$ cat config.mk
export PLATFORM = asap7
export DESIGN_NAME = fifo_uart_drain
export DESIGN_NICKNAME = d
export VERILOG_FILES = /design/src/rtl/fifo_uart_drain_pkg.sv /design/src/rtl/fifo_uart_drain_uart_tx_core.sv /design/src/rtl/fifo_uart_drain.sv
export SDC_FILE = /design/constraint.sdc
export NUM_CORES = 1
export LEC_CHECK = 0
export ABC_AREA = 1
export BUFFER_PORTS_ARGS = -buffer_cell BUFx2_ASAP7_75t_R
export CAP_MARGIN = 10
export CELL_PAD_IN_SITES_DETAIL_PLACEMENT = 1
export CELL_PAD_IN_SITES_GLOBAL_PLACEMENT = 1
export CORE_ASPECT_RATIO = 1.2
export CORE_MARGIN = 1.2
export CORE_UTILIZATION = 45
export CORNER = WC
export DETAILED_ROUTE_END_ITERATION = 10
export GPL_TIMING_DRIVEN = 0
export PLACE_DENSITY_LB_ADDON = 0.1
export SYNTH_ARGS = -nofsm -noshare
export SYNTH_HDL_FRONTEND = slang
export SYNTH_SLANG_ARGS = --single-unit
$ cat constraint.sdc
# times in ps, capacitances in fF
create_clock -name clk -period 505 [get_ports clk]
set_input_delay 75.75 -clock clk [delete_from_list [all_inputs] [get_ports clk]]
set_output_delay 75.75 -clock clk [all_outputs]
set_load 0.5 [all_outputs]
$ cat src/rtl/fifo_uart_drain_pkg.sv
// Shared UART frame constants and drain FSM state encodings.
package fifo_uart_drain_pkg;

  localparam logic START_BIT = 1'b0;
  localparam logic STOP_BIT  = 1'b1;
  localparam int   DATA_BITS = 8;

  localparam logic [2:0] ST_IDLE      = 3'd0;
  localparam logic [2:0] ST_FETCH     = 3'd1;
  localparam logic [2:0] ST_WAIT_FIFO = 3'd2;
  localparam logic [2:0] ST_START     = 3'd3;
  localparam logic [2:0] ST_DATA      = 3'd4;
  localparam logic [2:0] ST_STOP      = 3'd5;

  typedef enum logic [2:0] {
    S_IDLE      = ST_IDLE,
    S_FETCH     = ST_FETCH,
    S_WAIT_FIFO = ST_WAIT_FIFO,
    S_START     = ST_START,
    S_DATA      = ST_DATA,
    S_STOP      = ST_STOP
  } state_e;

  function automatic logic is_framing(input state_e s);
    return (s == S_START) || (s == S_DATA) || (s == S_STOP);
  endfunction

endpackage

$ cat src/rtl/fifo_uart_drain_uart_tx_core.sv
// 8N1 bit engine: baud counter, bit index and shift register, driven by the
// drain FSM's current and next state so tx is registered yet aligned to state.
module fifo_uart_drain_uart_tx_core
  import fifo_uart_drain_pkg::*;
#(
  parameter int DIVIDER = 104
) (
  input  logic       clk,
  input  logic       reset,
  input  logic       load_i,
  input  logic [7:0] data_i,
  input  state_e     state_i,
  input  state_e     state_nx_i,
  output logic       tx_o,
  output logic       bit_end_o,
  output logic       last_bit_o
);

  localparam int CW = (DIVIDER > 1) ? $clog2(DIVIDER) : 1;
  localparam logic [CW-1:0] BAUD_LAST = CW'(DIVIDER - 1);

  logic [CW-1:0] baud_q, baud_d;
  logic [2:0]    bit_q, bit_d;
  logic [7:0]    shift_q, shift_d;
  logic          tx_q, tx_d;
  logic          framing_s, tick_s;

  always_comb begin
    framing_s = is_framing(state_i);
    tick_s    = framing_s && (baud_q == BAUD_LAST);

    if (framing_s && !tick_s) begin
      baud_d = baud_q + CW'(1);
    end else begin
      baud_d = '0;
    end

    if (tick_s && (state_i == S_START)) begin
      bit_d = 3'd0;
    end else if (tick_s && (state_i == S_DATA)) begin
      bit_d = bit_q + 3'd1;
    end else begin
      bit_d = bit_q;
    end

    if (load_i) begin
      shift_d = data_i;
    end else if (tick_s && (state_i == S_DATA)) begin
      shift_d = {1'b0, shift_q[7:1]};
    end else begin
      shift_d = shift_q;
    end

    // Line level follows the state being entered, so it changes with the state.
    case (state_nx_i)
      S_START: tx_d = START_BIT;
      S_DATA:  tx_d = shift_d[0];
      default: tx_d = STOP_BIT;
    endcase
  end

  always_ff @(posedge clk) begin
    if (reset) begin
      baud_q  <= '0;
      bit_q   <= 3'd0;
      shift_q <= 8'd0;
      tx_q    <= STOP_BIT;
    end else begin
      baud_q  <= baud_d;
      bit_q   <= bit_d;
      shift_q <= shift_d;
      tx_q    <= tx_d;
    end
  end

  assign tx_o       = tx_q;
  assign bit_end_o  = tick_s;
  assign last_bit_o = (bit_q == 3'(DATA_BITS - 1));

endmodule

$ cat src/rtl/fifo_uart_drain.sv
// Drains fifo_stack one byte at a time via the empty/busy/pop handshake and
// sends each byte as an 8N1 UART frame.
module fifo_uart_drain
  import fifo_uart_drain_pkg::*;
#(
  parameter int CLK_FREQ = 12000000,
  parameter int BAUD     = 115200,
  parameter int DIVIDER  = CLK_FREQ / BAUD
) (
  input  logic       clk,
  input  logic       reset,
  input  logic       enable,
  input  logic [7:0] FIFO_DATA,
  input  logic       fifo_empty,
  input  logic       fifo_busy,
  output logic       pop,
  output logic       tx,
  output logic       tx_busy
);

  state_e state_q, state_d;
  logic   tx_busy_q;
  logic   pop_s;
  logic   bit_end_s, last_bit_s;

  // Pop is combinational so it lands in the IDLE decision cycle; FETCH is the guard.
  always_comb begin
    pop_s   = 1'b0;
    state_d = state_q;
    case (state_q)
      S_IDLE: begin
        if (!reset && enable && !fifo_empty && !fifo_busy) begin
          pop_s   = 1'b1;
          state_d = S_FETCH;
        end else begin
          state_d = S_IDLE;
        end
      end
      S_FETCH:     state_d = S_WAIT_FIFO;
      S_WAIT_FIFO: state_d = fifo_busy ? S_WAIT_FIFO : S_START;
      S_START:     state_d = bit_end_s ? S_DATA : S_START;
      S_DATA:      state_d = (bit_end_s && last_bit_s) ? S_STOP : S_DATA;
      S_STOP:      state_d = bit_end_s ? S_IDLE : S_STOP;
      default:     state_d = S_IDLE;
    endcase
  end

  always_ff @(posedge clk) begin
    if (reset) begin
      state_q   <= S_IDLE;
      tx_busy_q <= 1'b0;
    end else begin
      state_q   <= state_d;
      tx_busy_q <= (state_d != S_IDLE);
    end
  end

  fifo_uart_drain_uart_tx_core #(
    .DIVIDER(DIVIDER)
  ) u_tx_core (
    .clk        (clk),
    .reset      (reset),
    .load_i     (pop_s),
    .data_i     (FIFO_DATA),
    .state_i    (state_q),
    .state_nx_i (state_d),
    .tx_o       (tx),
    .bit_end_o  (bit_end_s),
    .last_bit_o (last_bit_s)
  );

  assign pop     = pop_s;
  assign tx_busy = tx_busy_q;

endmodule

---- Word-level counts from Yosys, hierarchy flattened ----
Index checks and enable logic that the tools add are counted.
word-level totals
  register bits after elaboration ......... 23
  latch bits .............................. 0
  bits in writable memories ............... 0
  bits in read-only memories .............. 0
  input bits .............................. 13
  output and inout port bits .............. 3
  logic and storage cells ................. 49
  memories kept ........................... 0
cells by class
  add/subtract/negate cells ............... 2
  $mul .................................... 0
  div/mod/pow operators ................... 0
  magnitude comparators ................... 0
  equal/unequal tests ..................... 9
  shift-type cells ........................ 0
  mux-type cells .......................... 11
  bitwise gates (word level) .............. 1
  reduce and logical (&&, ||, !) cells .... 19
operator list
  operator             count
  $pmux 3 s6           1
  $mux 8               2
  $eq 3x3->1 const B   4
  $eq 3x2->1 const B   3
  $logic_and 1x1->1    8
  $add 7x1->7 const B  1
  $eq 7x7->1 const B   1
  $mux 3               2
  $mux 1               5
  $logic_not 1->1      4
  $reduce_or 2->1      2
  $add 3x1->3 const B  1
  $eq 3x1->1 const B   1
  $logic_not 3->1      1
  $reduce_bool 3->1    1
  $logic_or 1x1->1     2
  $pmux 1 s2           1
  $reduce_bool 2->1    1
  $not 1->1            1

---- Longest topological paths before layout ----
Gate-level depths: netlist (run 1).
  depth in word-level cells ............... 9
  gate-level depth with buffers ........... 11
  mapped depth without buffers ............ 11

---- Modules after synthesis ----
Synthesis (run 1) repeated with hierarchy kept, for this count alone.
unflattened totals
  cells, all modules ...................... 171
  area, all modules ....................... 21.403 µm²
modules (own cells, without submodules)
  module                        times used  cells each  area each (µm²)
  fifo_uart_drain_uart_tx_core  1           124         15.644
  fifo_uart_drain               1           47          5.759

---- Least setup slack after synthesis (run 1) ----
Ideal clock, no wire load.
  kind .................................... register -> register
  start point ............................. register state_q[1]
  end point ............................... register u_tx_core.tx_q, in the netlist u_tx_core.tx_o
  library setup time ...................... 29.1 ps
  arrival time ............................ 365.0 ps
  required time ........................... 475.9 ps
  setup slack ............................. 110.9 ps
  stages on the path, launching flop included .. 10
  cells stage by stage .................... DFFHQNx1 -> NAND2x1 -> NOR2x1 -> NAND3x2 -> NOR2x1 -> NOR2x2 -> NAND3x1 -> INVx1 -> NAND2x2 -> NAND2x2
between the ends
  longest elaborated chain between the ends .. 9
  elaborated cells between the ends (all ways) .. 21
  those cells by class .................... 7 x eq/ne; 8 x mux; 6 x reduce/logical
RTL lines
  element                                          line                                                                                  RTL
  from (decl)                                      fifo_uart_drain.sv:21                                                                 state_e state_q, state_d;
  from (signal assigned)                           fifo_uart_drain.sv:53                                                                 state_q <= state_d;
  $eq 3x2->1 / $eq 3x3->1 (equally long branches)  fifo_uart_drain_pkg.sv:25, fifo_uart_drain.sv:30, fifo_uart_drain_uart_tx_core.sv:48
  $logic_or 1x1->1 (2 in series)                   fifo_uart_drain_pkg.sv:25                                                             return (s == S_START) || (s == S_DATA) || (s == S_STOP);
  $logic_and 1x1->1                                fifo_uart_drain_uart_tx_core.sv:30                                                    tick_s = framing_s && (baud_q == BAUD_LAST);
  $logic_and 1x1->1                                fifo_uart_drain.sv:42                                                                 S_DATA: state_d = (bit_end_s && last_bit_s) ? S_STOP : S_DATA;
  $mux 1                                           fifo_uart_drain.sv:42
  $pmux 3 s6                                       fifo_uart_drain.sv:30                                                                 case (state_q)
  $eq 3x3->1 / $eq 3x2->1 (equally long branches)  fifo_uart_drain_uart_tx_core.sv:55                                                    case (state_nx_i)
  $pmux 1 s2 *                                     fifo_uart_drain_uart_tx_core.sv:55
  to (signal assigned)                             fifo_uart_drain_uart_tx_core.sv:72                                                    tx_q <= tx_d;
  to (decl)                                        fifo_uart_drain_uart_tx_core.sv:25                                                    logic tx_q, tx_d;
Mark *: on every way between the ends. The rest lies on a longest branch, timed or not. The select of a mux whose other input is x is not followed.
A chain may end at the register's enable or synchronous reset.

---- Worst setup path after layout (run 1) ----
  start point ............................. register u_tx_core.baud_q[0]
  end point ............................... register u_tx_core.tx_q, in the netlist u_tx_core.tx_o
between the ends
  longest elaborated chain between the ends .. 7
  elaborated cells between the ends (all ways) .. 13
  those cells by class .................... 3 x eq/ne; 7 x mux; 3 x reduce/logical
RTL lines
  element                                          line                                RTL
  from (decl)                                      fifo_uart_drain_uart_tx_core.sv:22  logic [CW-1:0] baud_q, baud_d;
  from (signal assigned)                           fifo_uart_drain_uart_tx_core.sv:69  baud_q <= baud_d;
  $eq 7x7->1 *                                     fifo_uart_drain_uart_tx_core.sv:30
  $logic_and 1x1->1 *                              fifo_uart_drain_uart_tx_core.sv:30
  $logic_and 1x1->1                                fifo_uart_drain.sv:42
  $mux 1                                           fifo_uart_drain.sv:42
  $pmux 3 s6                                       fifo_uart_drain.sv:30
  $eq 3x3->1 / $eq 3x2->1 (equally long branches)  fifo_uart_drain_uart_tx_core.sv:55
  $pmux 1 s2 *                                     fifo_uart_drain_uart_tx_core.sv:55
Marks and branches as above.

==> metrics.md, run 1 <==
| Metric | Value |
|---|---|
| Final hold slack | `~5 ps` |
| Post-cts sizing count | `0` |
| Yosys top cell by area | `DFFHQNx1` |
| Top post-synthesis cells by area | `DFFHQNx1, NAND2x1, INVx1` |
| Worst path top cell family by delay | `simple AND/OR/NAND/NOR gates` |
| CTS H-tree depth | `1` |
| Antenna cells | `0` |
| Synthesized Nets | `165` |
| First drt pass iteration count | `2` |
| CP max stage cell | `DFFHQNx1` |
| Synth Area per Inst | `about 0.12 um^2` |
| Final Hold Vio Count | `0` |
| Fin nets | `approximately 180` |
| Yosys Warn Count | `1` |
| Final ANT Viol Nets | `0` |
| Fmax | `approximately 2300 MHz` |
| Post-DR wirelength/cell | `around 1.4 um` |
| Fin crit period | `about 440 ps` |
| Slowest stage delay, CP | `roughly 110 ps` |
| PD cells | `roughly 3500 nW/um^2` |
| WS Path Type | `register to register` |
| First-pass GRT wire length | `slightly above 500 um` |
| Critical Path End Type | `register` |
| Worst skew pair latency | `roughly 75 ps` |
| Final setup viols | `0` |
| DP Wirelength | `around 250 um` |
| Reg clk slew, reported paths | `about 66 ps` |
| CTS sink cnt | `23` |
| CTS tree | `built` |
| Vias in the first global route | `around 1300` |
| Fin crit share | `just under 90%` |
| Dpl cell area | `around 21 um^2` |
| Mapped cell area | `between 15 and 20 um^2` |
| Root buf cell | `BUFx2` |
| Distinct cells, synth | `25` |
| Initial cell density of the core | `just under 50%` |
| Row count | `25` |
| Type of origin of the critical path | `register` |
| Worst path most repeated cell | `NAND2x2` |
| Global placement routability congestion | `between 0.4 and 0.5` |
| Cells after Synth | `~150` |
| Die Y-Extent | `9.50 um` |
| Core Area | `roughly 40 um^2` |
| Crit path depth | `10` |
| Seq/Total Area, Yosys | `between 30% and 40%` |
| CTS Buffer Depth | `2` |
| Pin count of the biggest net entering global routing | `14` |
| Leakage | `between 200 and 300 nW` |
| Reg2Reg Depth | `10` |
| GRT Overall Usage | `slightly above 5%` |
| Die X | `between 8 and 9 um` |
| Number of setup buffers added after CTS | `0` |
| Overall routed net length | `303 um` |
| DRT iter0 DRCs | `7` |
| Least-Margin Pin Slew | `about 120 ps` |
| Arr. time, crit path | `489 ps` |
| Top Ports | `16` |
| Slew Limit Fails | `0` |
| Crit path buffers/inverters | `2` |
| TritonCTS Buffers | `3` |
| Critical path cell sequence | `INVx1 > NAND2x2 > NOR2x2 > NAND3x2 > NOR2x1 > NOR2x2 > NAND3x1 > INVx1 > NAND2x2 > NAND2x2` |
| Slew HR | `just over 60%` |
| CP max FO | `10` |
| Cell area after layout | `21.8 um^2` |
| Synth top area share | `a little over a third` |
| Clock skew | `roughly 9.3 ps` |
| CTS Hold Bufs | `0` |
| Status | `completed` |
| #FFs+latches synth | `23` |
| Die ar. | `around 80 um^2` |
| Total gr overflow | `0` |
| Hold path depth | `2` |
| Vias per inst | `approximately 5.3` |
| Synth-to-Final Area Change | `15.3%` |
| RSZ-0062 raised after global routing | `false` |
| DR vias | `1156` |
| Max cap viols | `0` |
| Setup TNS | `0 ps` |
| DRC violations left | `0` |
| Worst reg2reg setup slack | `a little under 70 ps` |
| Share of layout cells above drive strength 1 | `a little under a third` |
| Hold WC Path Type | `primary input to register` |
| Port bufs | `14` |
| Placed cells | `around 220` |
| Non-Filler Instances | `220` |
| Peak VDD IR | `0.00179 V` |
| WP data required | `between 500 and 600 ps` |
[cells by family after synthesis]
group           share of synthesized area [%]
xor+xnor                                0.848
simple gates                             35.6
compound gates                           17.6
buf+inv                                  10.5
flops                                    35.5
[sequential cells by signal, summed over array words and instances (netlist names)]
name and flops:
u_tx_core.tx_o 1, state_q 3, tx_busy 1, u_tx_core.shift_q 8
u_tx_core.baud_q 7, u_tx_core.bit_q 3
[cell usage in the layout (no fill, tap or decap)]
cell,netlist,routed
OAI21x1,4,4
AO21x1,7,7
INVx1,25,25
NAND3x2,1,1
BUFx12f,2,2
INVx8,1,1
AND2x4,1,1
BUFx2,0,17
AOI21x1,8,8
INVx2,2,2
AOI211x1,1,1
INVx5,1,1
NOR2x2,4,4
AOI22x1,2,2
NAND2x2,4,4
AND2x2,11,11
OA21x2,7,7
AND3x1,11,11
AO22x1,1,1
XOR2x2,1,1
NOR3x1,1,1
NAND2x1,19,19
DFFHQNx1,23,23
BUFx10,0,1
NOR2x1,9,9
OR3x1,5,5
NAND3x1,1,1
[layout make-up]
cell class | instances | area (um^2)
Buffer | 2 | 0.525
Clock buffer | 4 | 0.423
Sequential cell | 23 | 6.71
Fill cell | 297 | 17.6
Inverter | 29 | 1.46
Timing Repair Buffer | 14 | 1.02
Tap cell | 50 | 1.46
Multi-Input combinational cell | 98 | 10.2
[path summary, 6_finish.rpt]
check / start / end
min: reset / u_tx_core.shift_q[3]
min reg2reg: u_tx_core.shift_q[3] / u_tx_core.shift_q[3]
max reg2reg: u_tx_core.baud_q[0] / u_tx_core.tx_o
max: u_tx_core.baud_q[0] / u_tx_core.tx_o
[Yosys cell counts]
cell type   n
NAND2x1    19
INVx1      25
OA21x2      7
INVx5       1
INVx2       2
XOR2x2      1
NAND2x2     4
AND2x2     11
AND3x1     11
AOI211x1    1
AOI21x1     8
NOR2x2      4
NAND3x2     1
INVx8       1
AO22x1      1
DFFHQNx1   23
NAND3x1     1
NOR2x1      9
AO21x1      7
NOR3x1      1
OR3x1       5
AOI22x1     2
AND2x4      1
BUFx12f     2
OAI21x1     4
[per-stage QoR]
step	power (W)	utilization [%]	worst slack [ps]
final	0.0000755	55.4	68.4
after floorplan	0.0000508	-	111
after detailed placement	0.0000528	54.3	79.1
after CTS	0.0000760	55.4	64.7
after global routing	0.0000778	55.4	46.7
after global placement	0.0000527	54.3	80.3
[report_power, final]
group / leakage, nW / internal [W] / total (W) / switching [W]
Combinational: 211 / 0.00000356 / 0.00000749 / 0.00000373
Clock: 7.07 / 0.0000113 / 0.0000246 / 0.0000133
Sequential: 59.0 / 0.0000431 / 0.0000434 / 0.000000307
Total: 277 / 0.0000579 / 0.0000755 / 0.0000173
[layer usage]
layer / global-route usage, % / part of all wire (%) / routed length, um
M2: 9.67 / 38 / 116
M3: 11.6 / 52 / 158
M4: 1.42 / 4.0 / 12
M5: 2.29 / 5.3 / 16
M6: 0 / 0 / 0
M7: 0 / 0 / 0
Note: power is estimated with default switching activity, not from simulation.
==> run 2, diff against run 1 <==
--- a/config.mk
+++ b/config.mk
@@ -17,6 +17,7 @@
 export DETAILED_ROUTE_END_ITERATION = 10
 export GPL_TIMING_DRIVEN = 0
 export PLACE_DENSITY_LB_ADDON = 0.1
+export REMOVE_ABC_BUFFERS = 1
 export SYNTH_ARGS = -nofsm -noshare
 export SYNTH_HDL_FRONTEND = slang
 export SYNTH_SLANG_ARGS = --single-unit
==> run 2 against run 1 <==
First-iteration DRC count decreased by 100%. Sequential power about the same. Sequential share of layout area increased by 0.84 points. Final cell count decreased by 0.45%. Via count increased by 2.4%. Register-to-register slack improved by 4 ps. Maximum frequency increased by 0.95%. Core utilization decreased by 1.5 points. Global-route usage decreased by 0.093 points. Critical path depth unchanged. Die area unchanged. Clock skew decreased by 2.5 ps. Critical path type unchanged.
==> metrics.md, run 2 (same netlist as run 1, synthesis figures left out) <==
| Metric | Value |
|---|---|
| Status | `completed` |
| PD cells | `3260 nW/um^2` |
| Port bufs | `15` |
| Row count | `25` |
| Slew Limit Fails | `0` |
| DR vias | `approximately 1200` |
| CTS H-tree depth | `1` |
| WS Path Type | `register to register` |
| CTS tree | `built` |
| Clock skew | `~7 ps` |
| Reg clk slew, reported paths | `about 60 ps` |
| Global placement routability congestion | `between 0.4 and 0.5` |
| WP data required | `around 560 ps` |
| Root buf cell | `BUFx2` |
| GR M3 Demand/Resource | `12.2%` |
| Top Usage Layer GRT | `M3` |
| DP Wirelength | `between 200 and 300 um` |
| Final Total Pwr | `around 0.000069 W` |
| Final setup viols | `0` |
| Antenna cells | `0` |
| Cell area after layout | `about 21 um^2` |
| CTS sink cnt | `23` |
| Post-DR wirelength/cell | `roughly 1.4 um` |
| Worst skew pair latency | `72 ps` |
| Post-cts sizing count | `0` |
| Leakage | `between 200 and 300 nW` |
| TritonCTS Buffers | `3` |
| Worst reg2reg setup slack | `approximately 72 ps` |
| GR Util M2 | `under 10%` |
| CP max FO | `10` |
| Non-Filler Instances | `219` |
| Vias in the first global route | `approximately 1300` |
| Final Hold Vio Count | `0` |
| Fill cell count | `302` |
| Setup TNS | `0 ps` |
| GR Util M4 | `around 1.3%` |
| Largest Register | `u_tx_core.shift_q` |
| Slew HR | `between 60% and 70%` |
| Commonest non-fill, non-tap cell in the layout | `INVx1` |
| Setup crit end | `u_tx_core.tx_o` |
| Top Ports | `16` |
| Most frequent cells in the layout | `INVx1, DFFHQNx1, NAND2x1, BUFx2` |
| First drt pass iteration count | `1` |
| DRC violations left | `0` |
| Least-Margin Pin Slew | `120 ps` |
| Dpl cell area | `about 21 um^2` |
| CTS Hold Bufs | `0` |
| Fin nets | `183` |
| Overall routed net length | `roughly 300 um` |
| Largest register FFs | `8` |
| Synth-to-Final Area Change | `12.3%` |
| Regs by FF count | `u_tx_core.shift_q: 8 flops, u_tx_core.baud_q: 7 flops` |
| Reg2Reg Depth | `10` |
| Pin count of the biggest net entering global routing | `13` |
| Core Area | `39.4 um^2` |
| Hold path depth | `3` |
| Die X | `8.32 um` |
| Worst R2R Start | `u_tx_core.baud_q[0]` |
| Share of layout cells above drive strength 1 | `between 30% and 40%` |
| First-pass GRT wire length | `approximately 520 um` |
| Number of setup buffers added after CTS | `0` |
| CTS Buffer Depth | `2` |
| Type of origin of the critical path | `register` |
| Die ar. | `~79 um^2` |
| Fin crit period | `roughly 430 ps` |
| Critical Path End Type | `register` |
| RR Endpoint | `u_tx_core.tx_o` |
| Placed cells | `~220` |
| Initial cell density of the core | `between 40% and 50%` |
| Peak VDD IR | `approximately 0.0015 V` |
| Fin crit share | `85.7%` |
| Arr. time, crit path | `a little under 500 ps` |
| RSZ-0062 raised after global routing | `false` |
| Fmax | `around 2300 MHz` |
| Vias per inst | `5.41` |
| Total gr overflow | `0` |
| GRT Overall Usage | `just over 5%` |
| Crit path from | `u_tx_core.baud_q[0]` |
| Max cap viols | `0` |
| Final ANT Viol Nets | `0` |
| Hold WC Path Type | `primary input to register` |
| Die Y-Extent | `between 9 and 10 um` |
| DRT iter0 DRCs | `0` |
[run 2: cell types whose count changed in the layout (fill, tap and decap cells not counted)]
cell	delta
BUFx10	-1
BUFx12f	-2
BUFx2	+2
[run 2: how the worst min path moves through the flow]
stage | start | to | slack [ps]
after floorplan | reset | u_tx_core.shift_q[1] | 67
after global placement | u_tx_core.shift_q[3] | u_tx_core.shift_q[3] | 97
after detailed placement | u_tx_core.shift_q[3] | u_tx_core.shift_q[3] | 99
after CTS | FIFO_DATA[0] | u_tx_core.shift_q[0] | 33
after global routing | FIFO_DATA[0] | u_tx_core.shift_q[0] | 31
final | FIFO_DATA[0] | u_tx_core.shift_q[0] | 35
[run 2: final cells by class]
cell class                      instances  area, um^2  area share [%]
Clock buffer                            4       0.292            1.37
Inverter                               29        1.46            6.87
Multi-Input combinational cell         98        10.2            48.1
Sequential cell                        23        6.71            31.6
Tap cell                               50        1.46            6.87
Timing Repair Buffer                   15        1.09            5.15
[run 2: critical path, cell delays in order, from the launching register on]
cell and delay (ps):
DFFHQNx1 109, INVx1 31, NAND2x2 33, NOR2x2 27
NAND3x2 46, NOR2x1 45, NOR2x2 31, NAND3x1 23
INVx1 27, NAND2x2 18, NAND2x2 17
[run 2: power by group]
part	leakage (nW)	switching, W	internal (W)	total [W]
Sequential	59.0	0.000000311	0.0000430	0.0000434
Clock	3.77	0.0000125	0.00000630	0.0000188
Combinational	194	0.00000371	0.00000301	0.00000692
Total	257	0.0000165	0.0000523	0.0000691
[run 2: per-stage QoR]
step | worst slack [ps] | hold WS [ps] | utilization [%]
2_1_floorplan | 111 | 67.1 | -
3_3_place_gp | 78.0 | 96.6 | 53.2
3_5_place_dp | 75.9 | 98.6 | 53.2
4_1_cts | 68.1 | 33.4 | 53.9
5_1_grt | 48.2 | 31.1 | 53.9
6_report | 72.5 | 34.8 | 53.9
[run 2: per-layer routing]
layer  vias to the layer above  wire length [um]  share of wire (%)
M1                         510                 -                  -
M2                         633               110                 36
M3                          27               168                 56
M4                          14                10                3.3
M5                           0                12                4.0
M6                           0                 0                  0
M7                           -                 0                  0
==> run 3, diff against run 2 <==
--- a/config.mk
+++ b/config.mk
@@ -5,14 +5,13 @@
 export SDC_FILE = /design/constraint.sdc
 export NUM_CORES = 1
 export LEC_CHECK = 0
-export ABC_AREA = 1
 export BUFFER_PORTS_ARGS = -buffer_cell BUFx2_ASAP7_75t_R
 export CAP_MARGIN = 10
 export CELL_PAD_IN_SITES_DETAIL_PLACEMENT = 1
 export CELL_PAD_IN_SITES_GLOBAL_PLACEMENT = 1
 export CORE_ASPECT_RATIO = 1.2
 export CORE_MARGIN = 1.2
-export CORE_UTILIZATION = 45
+export CORE_UTILIZATION = 46
 export CORNER = WC
 export DETAILED_ROUTE_END_ITERATION = 10
 export GPL_TIMING_DRIVEN = 0
==> run 3 against run 2 <==
Clock-buffer cell count unchanged. Critical endpoint is now pop. Area after synthesis down 4.9%. Core utilization up 0.84 points. Combinational power down 16%.
==> metrics.md, run 3 <==
| Metric | Value |
|---|---|
| Global placement routability congestion | `0.450` |
| Type of origin of the critical path | `register` |
| Seq/Total Area, Yosys | `approximately 37%` |
| Critical path cell sequence | `AND3x2 > AND2x2 > BUFx2` |
| PD cells | `3400 nW/um^2` |
| Slack of the critical path | `approximately 23 ps` |
| Yosys top cell by area | `DFFHQNx1` |
| Critical Path End Type | `output pin` |
| Hold WC Path Type | `primary input to register` |
| Post-cts sizing count | `1` |
| Worst-case hold path end point | `u_tx_core.shift_q[7]` |
| Final ANT Viol Nets | `0` |
| Initial cell density of the core | `between 40 and 50%` |
| Root buf cell | `BUFx2` |
| Slew Limit Fails | `0` |
| Overall routed net length | `about 310 um` |
| Die Y-Extent | `9.25 um` |
| Regs by FF count | `u_tx_core.shift_q: 8 flops, u_tx_core.baud_q: 7 flops` |
| Status | `completed` |
| Final setup viols | `0` |
| CTS sink cnt | `23` |
| Yosys Warn Count | `1` |
| Post-synthesis async set-or-reset flop share | `0%` |
| Vias in the first global route | `1225` |
| Most used DFF post-synth | `DFFHQNx1` |
| Die X | `around 8 um` |
| Number of setup buffers added after CTS | `0` |
| TritonCTS Buffers | `3` |
| Commonest non-fill, non-tap cell in the layout | `DFFHQNx1` |
| GRT Overall Usage | `between 5 and 6%` |
| Fmax | `slightly above 2000 MHz` |
| Die ar. | `75.0 um^2` |
| Fin crit period | `roughly 480 ps` |
| Synth top area share | `between 30 and 40%` |
| Port bufs | `15` |
| CTS Hold Bufs | `0` |
| Adder-cell share of the synthesized area | `0%` |
| Worst R2R Start | `u_tx_core.baud_q[0]` |
| Slowest stage delay, CP | `130 ps` |
| Max cap viols | `0` |
| Top Ports | `16` |
| RR Endpoint | `u_tx_core.tx_o` |
| Setup TNS | `0 ps` |
| Worst skew pair latency | `approximately 70 ps` |
| Cells after Synth | `about 130` |
| CTS H-tree depth | `1` |
| Row count | `24` |
| #FFs+latches synth | `23` |
| First drt pass iteration count | `3` |
| CTS Buffer Depth | `2` |
| Final Hold Vio Count | `0` |
| Arr. time, crit path | `406 ps` |
| Least-Margin Pin Slew | `~140 ps` |
| Reg clk slew, reported paths | `between 50 and 60 ps` |
| Mapped cell area | `18.0 um^2` |
| XOR/XNOR Fraction of Synth Area | `under 10%` |
| Compound-cell area share of the yosys netlist | `about a quarter` |
| Fin nets | `between 150 and 200` |
| Crit path buffers/inverters | `1` |
| Peak VDD IR | `around 0.0014 V` |
| Total gr overflow | `0` |
| Clock skew | `between 6 and 7 ps` |
| Top post-synthesis cells by area | `DFFHQNx1, AND3x1, AOI211x1` |
| Synth Area per Inst | `roughly 0.14 um^2` |
| CP max stage cell | `DFFHQNx1` |
| Reg2Reg Depth | `5` |
| Distinct cells, synth | `28` |
| Most frequent cells in the layout | `DFFHQNx1, BUFx2, AND3x1, AND2x2, OA21x2` |
| Count leader, synth | `DFFHQNx1` |
| DP Wirelength | `236 um` |
| DR vias | `around 1200` |
| Pin count of the biggest net entering global routing | `13` |
| Worst reg2reg setup slack | `around 29 ps` |
| First-pass GRT wire length | `~540 um` |
| Largest register FFs | `8` |
| Hold path depth | `2` |
| Largest family of logic cells by synthesized area | `simple AND/OR/NAND/NOR gates` |
| CTS tree | `built` |
| Core Area | `around 36 um^2` |
| Post-synthesis simple-gate area fraction | `between 20 and 30%` |
| Post-place setup slack | `approximately 38 ps` |
| Worst path top cell family by delay | `simple AND/OR/NAND/NOR gates` |
| DRT iter0 DRCs | `12` |
| RSZ-0062 raised after global routing | `false` |
| WS Path Type | `register to output pin` |
| Leakage | `roughly 250 nW` |
| Antenna cells | `0` |
| Share of layout cells above drive strength 1 | `between 30% and 40%` |
| Largest Register | `u_tx_core.shift_q` |
| DRC violations left | `0` |
| Synth-to-Final Area Change | `10.9%` |
| Vias per inst | `between 6 and 7` |
| Hold Crit Start | `reset` |
| WP data required | `between 400 and 500 ps` |
| Synth top cells by count | `DFFHQNx1, AND3x1, AND2x2, OA21x2, INVx1` |
| Post-DR wirelength/cell | `between 1.5 and 2 um` |
| CP max FO | `10` |
| Fin crit share | `a little over nine tenths` |
| Slew HR | `56.0%` |
-- run 3: cell count changes after synthesis, moves of 4 or more --
cell | before | now
AO21x1 | 7 | 3
NAND2x2 | 4 | 0
AND3x1 | 11 | 18
NOR2x2 | 4 | 0
INVx1 | 25 | 9
AOI21x1 | 8 | 4
BUFx2 | 0 | 4
NAND2x1 | 19 | 5
AOI211x1 | 1 | 6
NOR2x1 | 9 | 5
-- run 3: cell families after synthesis --
| group | Yosys count |
|---|---|
| flops | 23 |
| buf+inv | 17 |
| xor+xnor | 5 |
| compound gates | 33 |
| simple gates | 53 |
-- run 3: worst max-delay path by stage --
stage                                   start                  to  slack [ps]  cells past startpoint
final                              state_q[2]                 pop          23                      3
after global routing               state_q[1]                 pop           4                      3
after CTS                          state_q[1]                 pop          21                      3
after detailed placement  u_tx_core.baud_q[0]  u_tx_core.bit_q[2]          38                      5
after global placement    u_tx_core.baud_q[0]  u_tx_core.bit_q[2]          41                      5
after floorplan           u_tx_core.baud_q[0]  u_tx_core.bit_q[2]          61                      5
-- run 3: worst register-to-register path, stage delays in order, from the launching register on --
cell and delay [ps]:
DFFHQNx1 109, OR3x1 88, NOR3x1 85, AO32x1 86, OA31x2 56, AO211x2 33
-- run 3: metal layers --
layer | global-route usage (%) | vias to the layer above | share of wire [%] | wire length, um
M1 | - | 481 | - | -
M2 | 11.6 | 643 | 42 | 128
M3 | 10.8 | 21 | 51 | 155
M4 | 1.56 | 11 | 3.9 | 12
M5 | 1.80 | 0 | 3.0 | 9
M6 | 0 | 0 | 0 | 0
M7 | 0 | - | 0 | 0
-- run 3: report_power, final --
group | switching (W) | internal, W | total [W]
clock network | 0.0000123 | 0.00000630 | 0.0000186
registers | 0.000000411 | 0.0000430 | 0.0000434
logic | 0.00000281 | 0.00000280 | 0.00000579
total | 0.0000155 | 0.0000521 | 0.0000678
-- run 3: area by class of cell --
| type | instances | area (um^2) |
|---|---|---|
| fill | 265 | 16.5 |
| inverter | 9 | 0.394 |
| timing repair buffer | 15 | 1.09 |
| sequential | 23 | 6.71 |
| clock buffer | 4 | 0.292 |
| tap | 48 | 1.40 |
| multi-input combinational | 91 | 10.0 |
-- run 3: stage by stage --
stage          power [W]  hold WS [ps]  utilization, %  instances  cell area [um^2]
2_1_floorplan  0.0000488          67.1               -        123              17.1
3_3_place_gp   0.0000510          95.0            53.9        186              19.6
3_5_place_dp   0.0000511          96.0            53.9        186              19.6
4_1_cts        0.0000683          28.0            54.8        190              19.9
5_1_grt        0.0000700          26.1            54.8        190              19.9
6_report       0.0000678          29.8            54.8        190              19.9
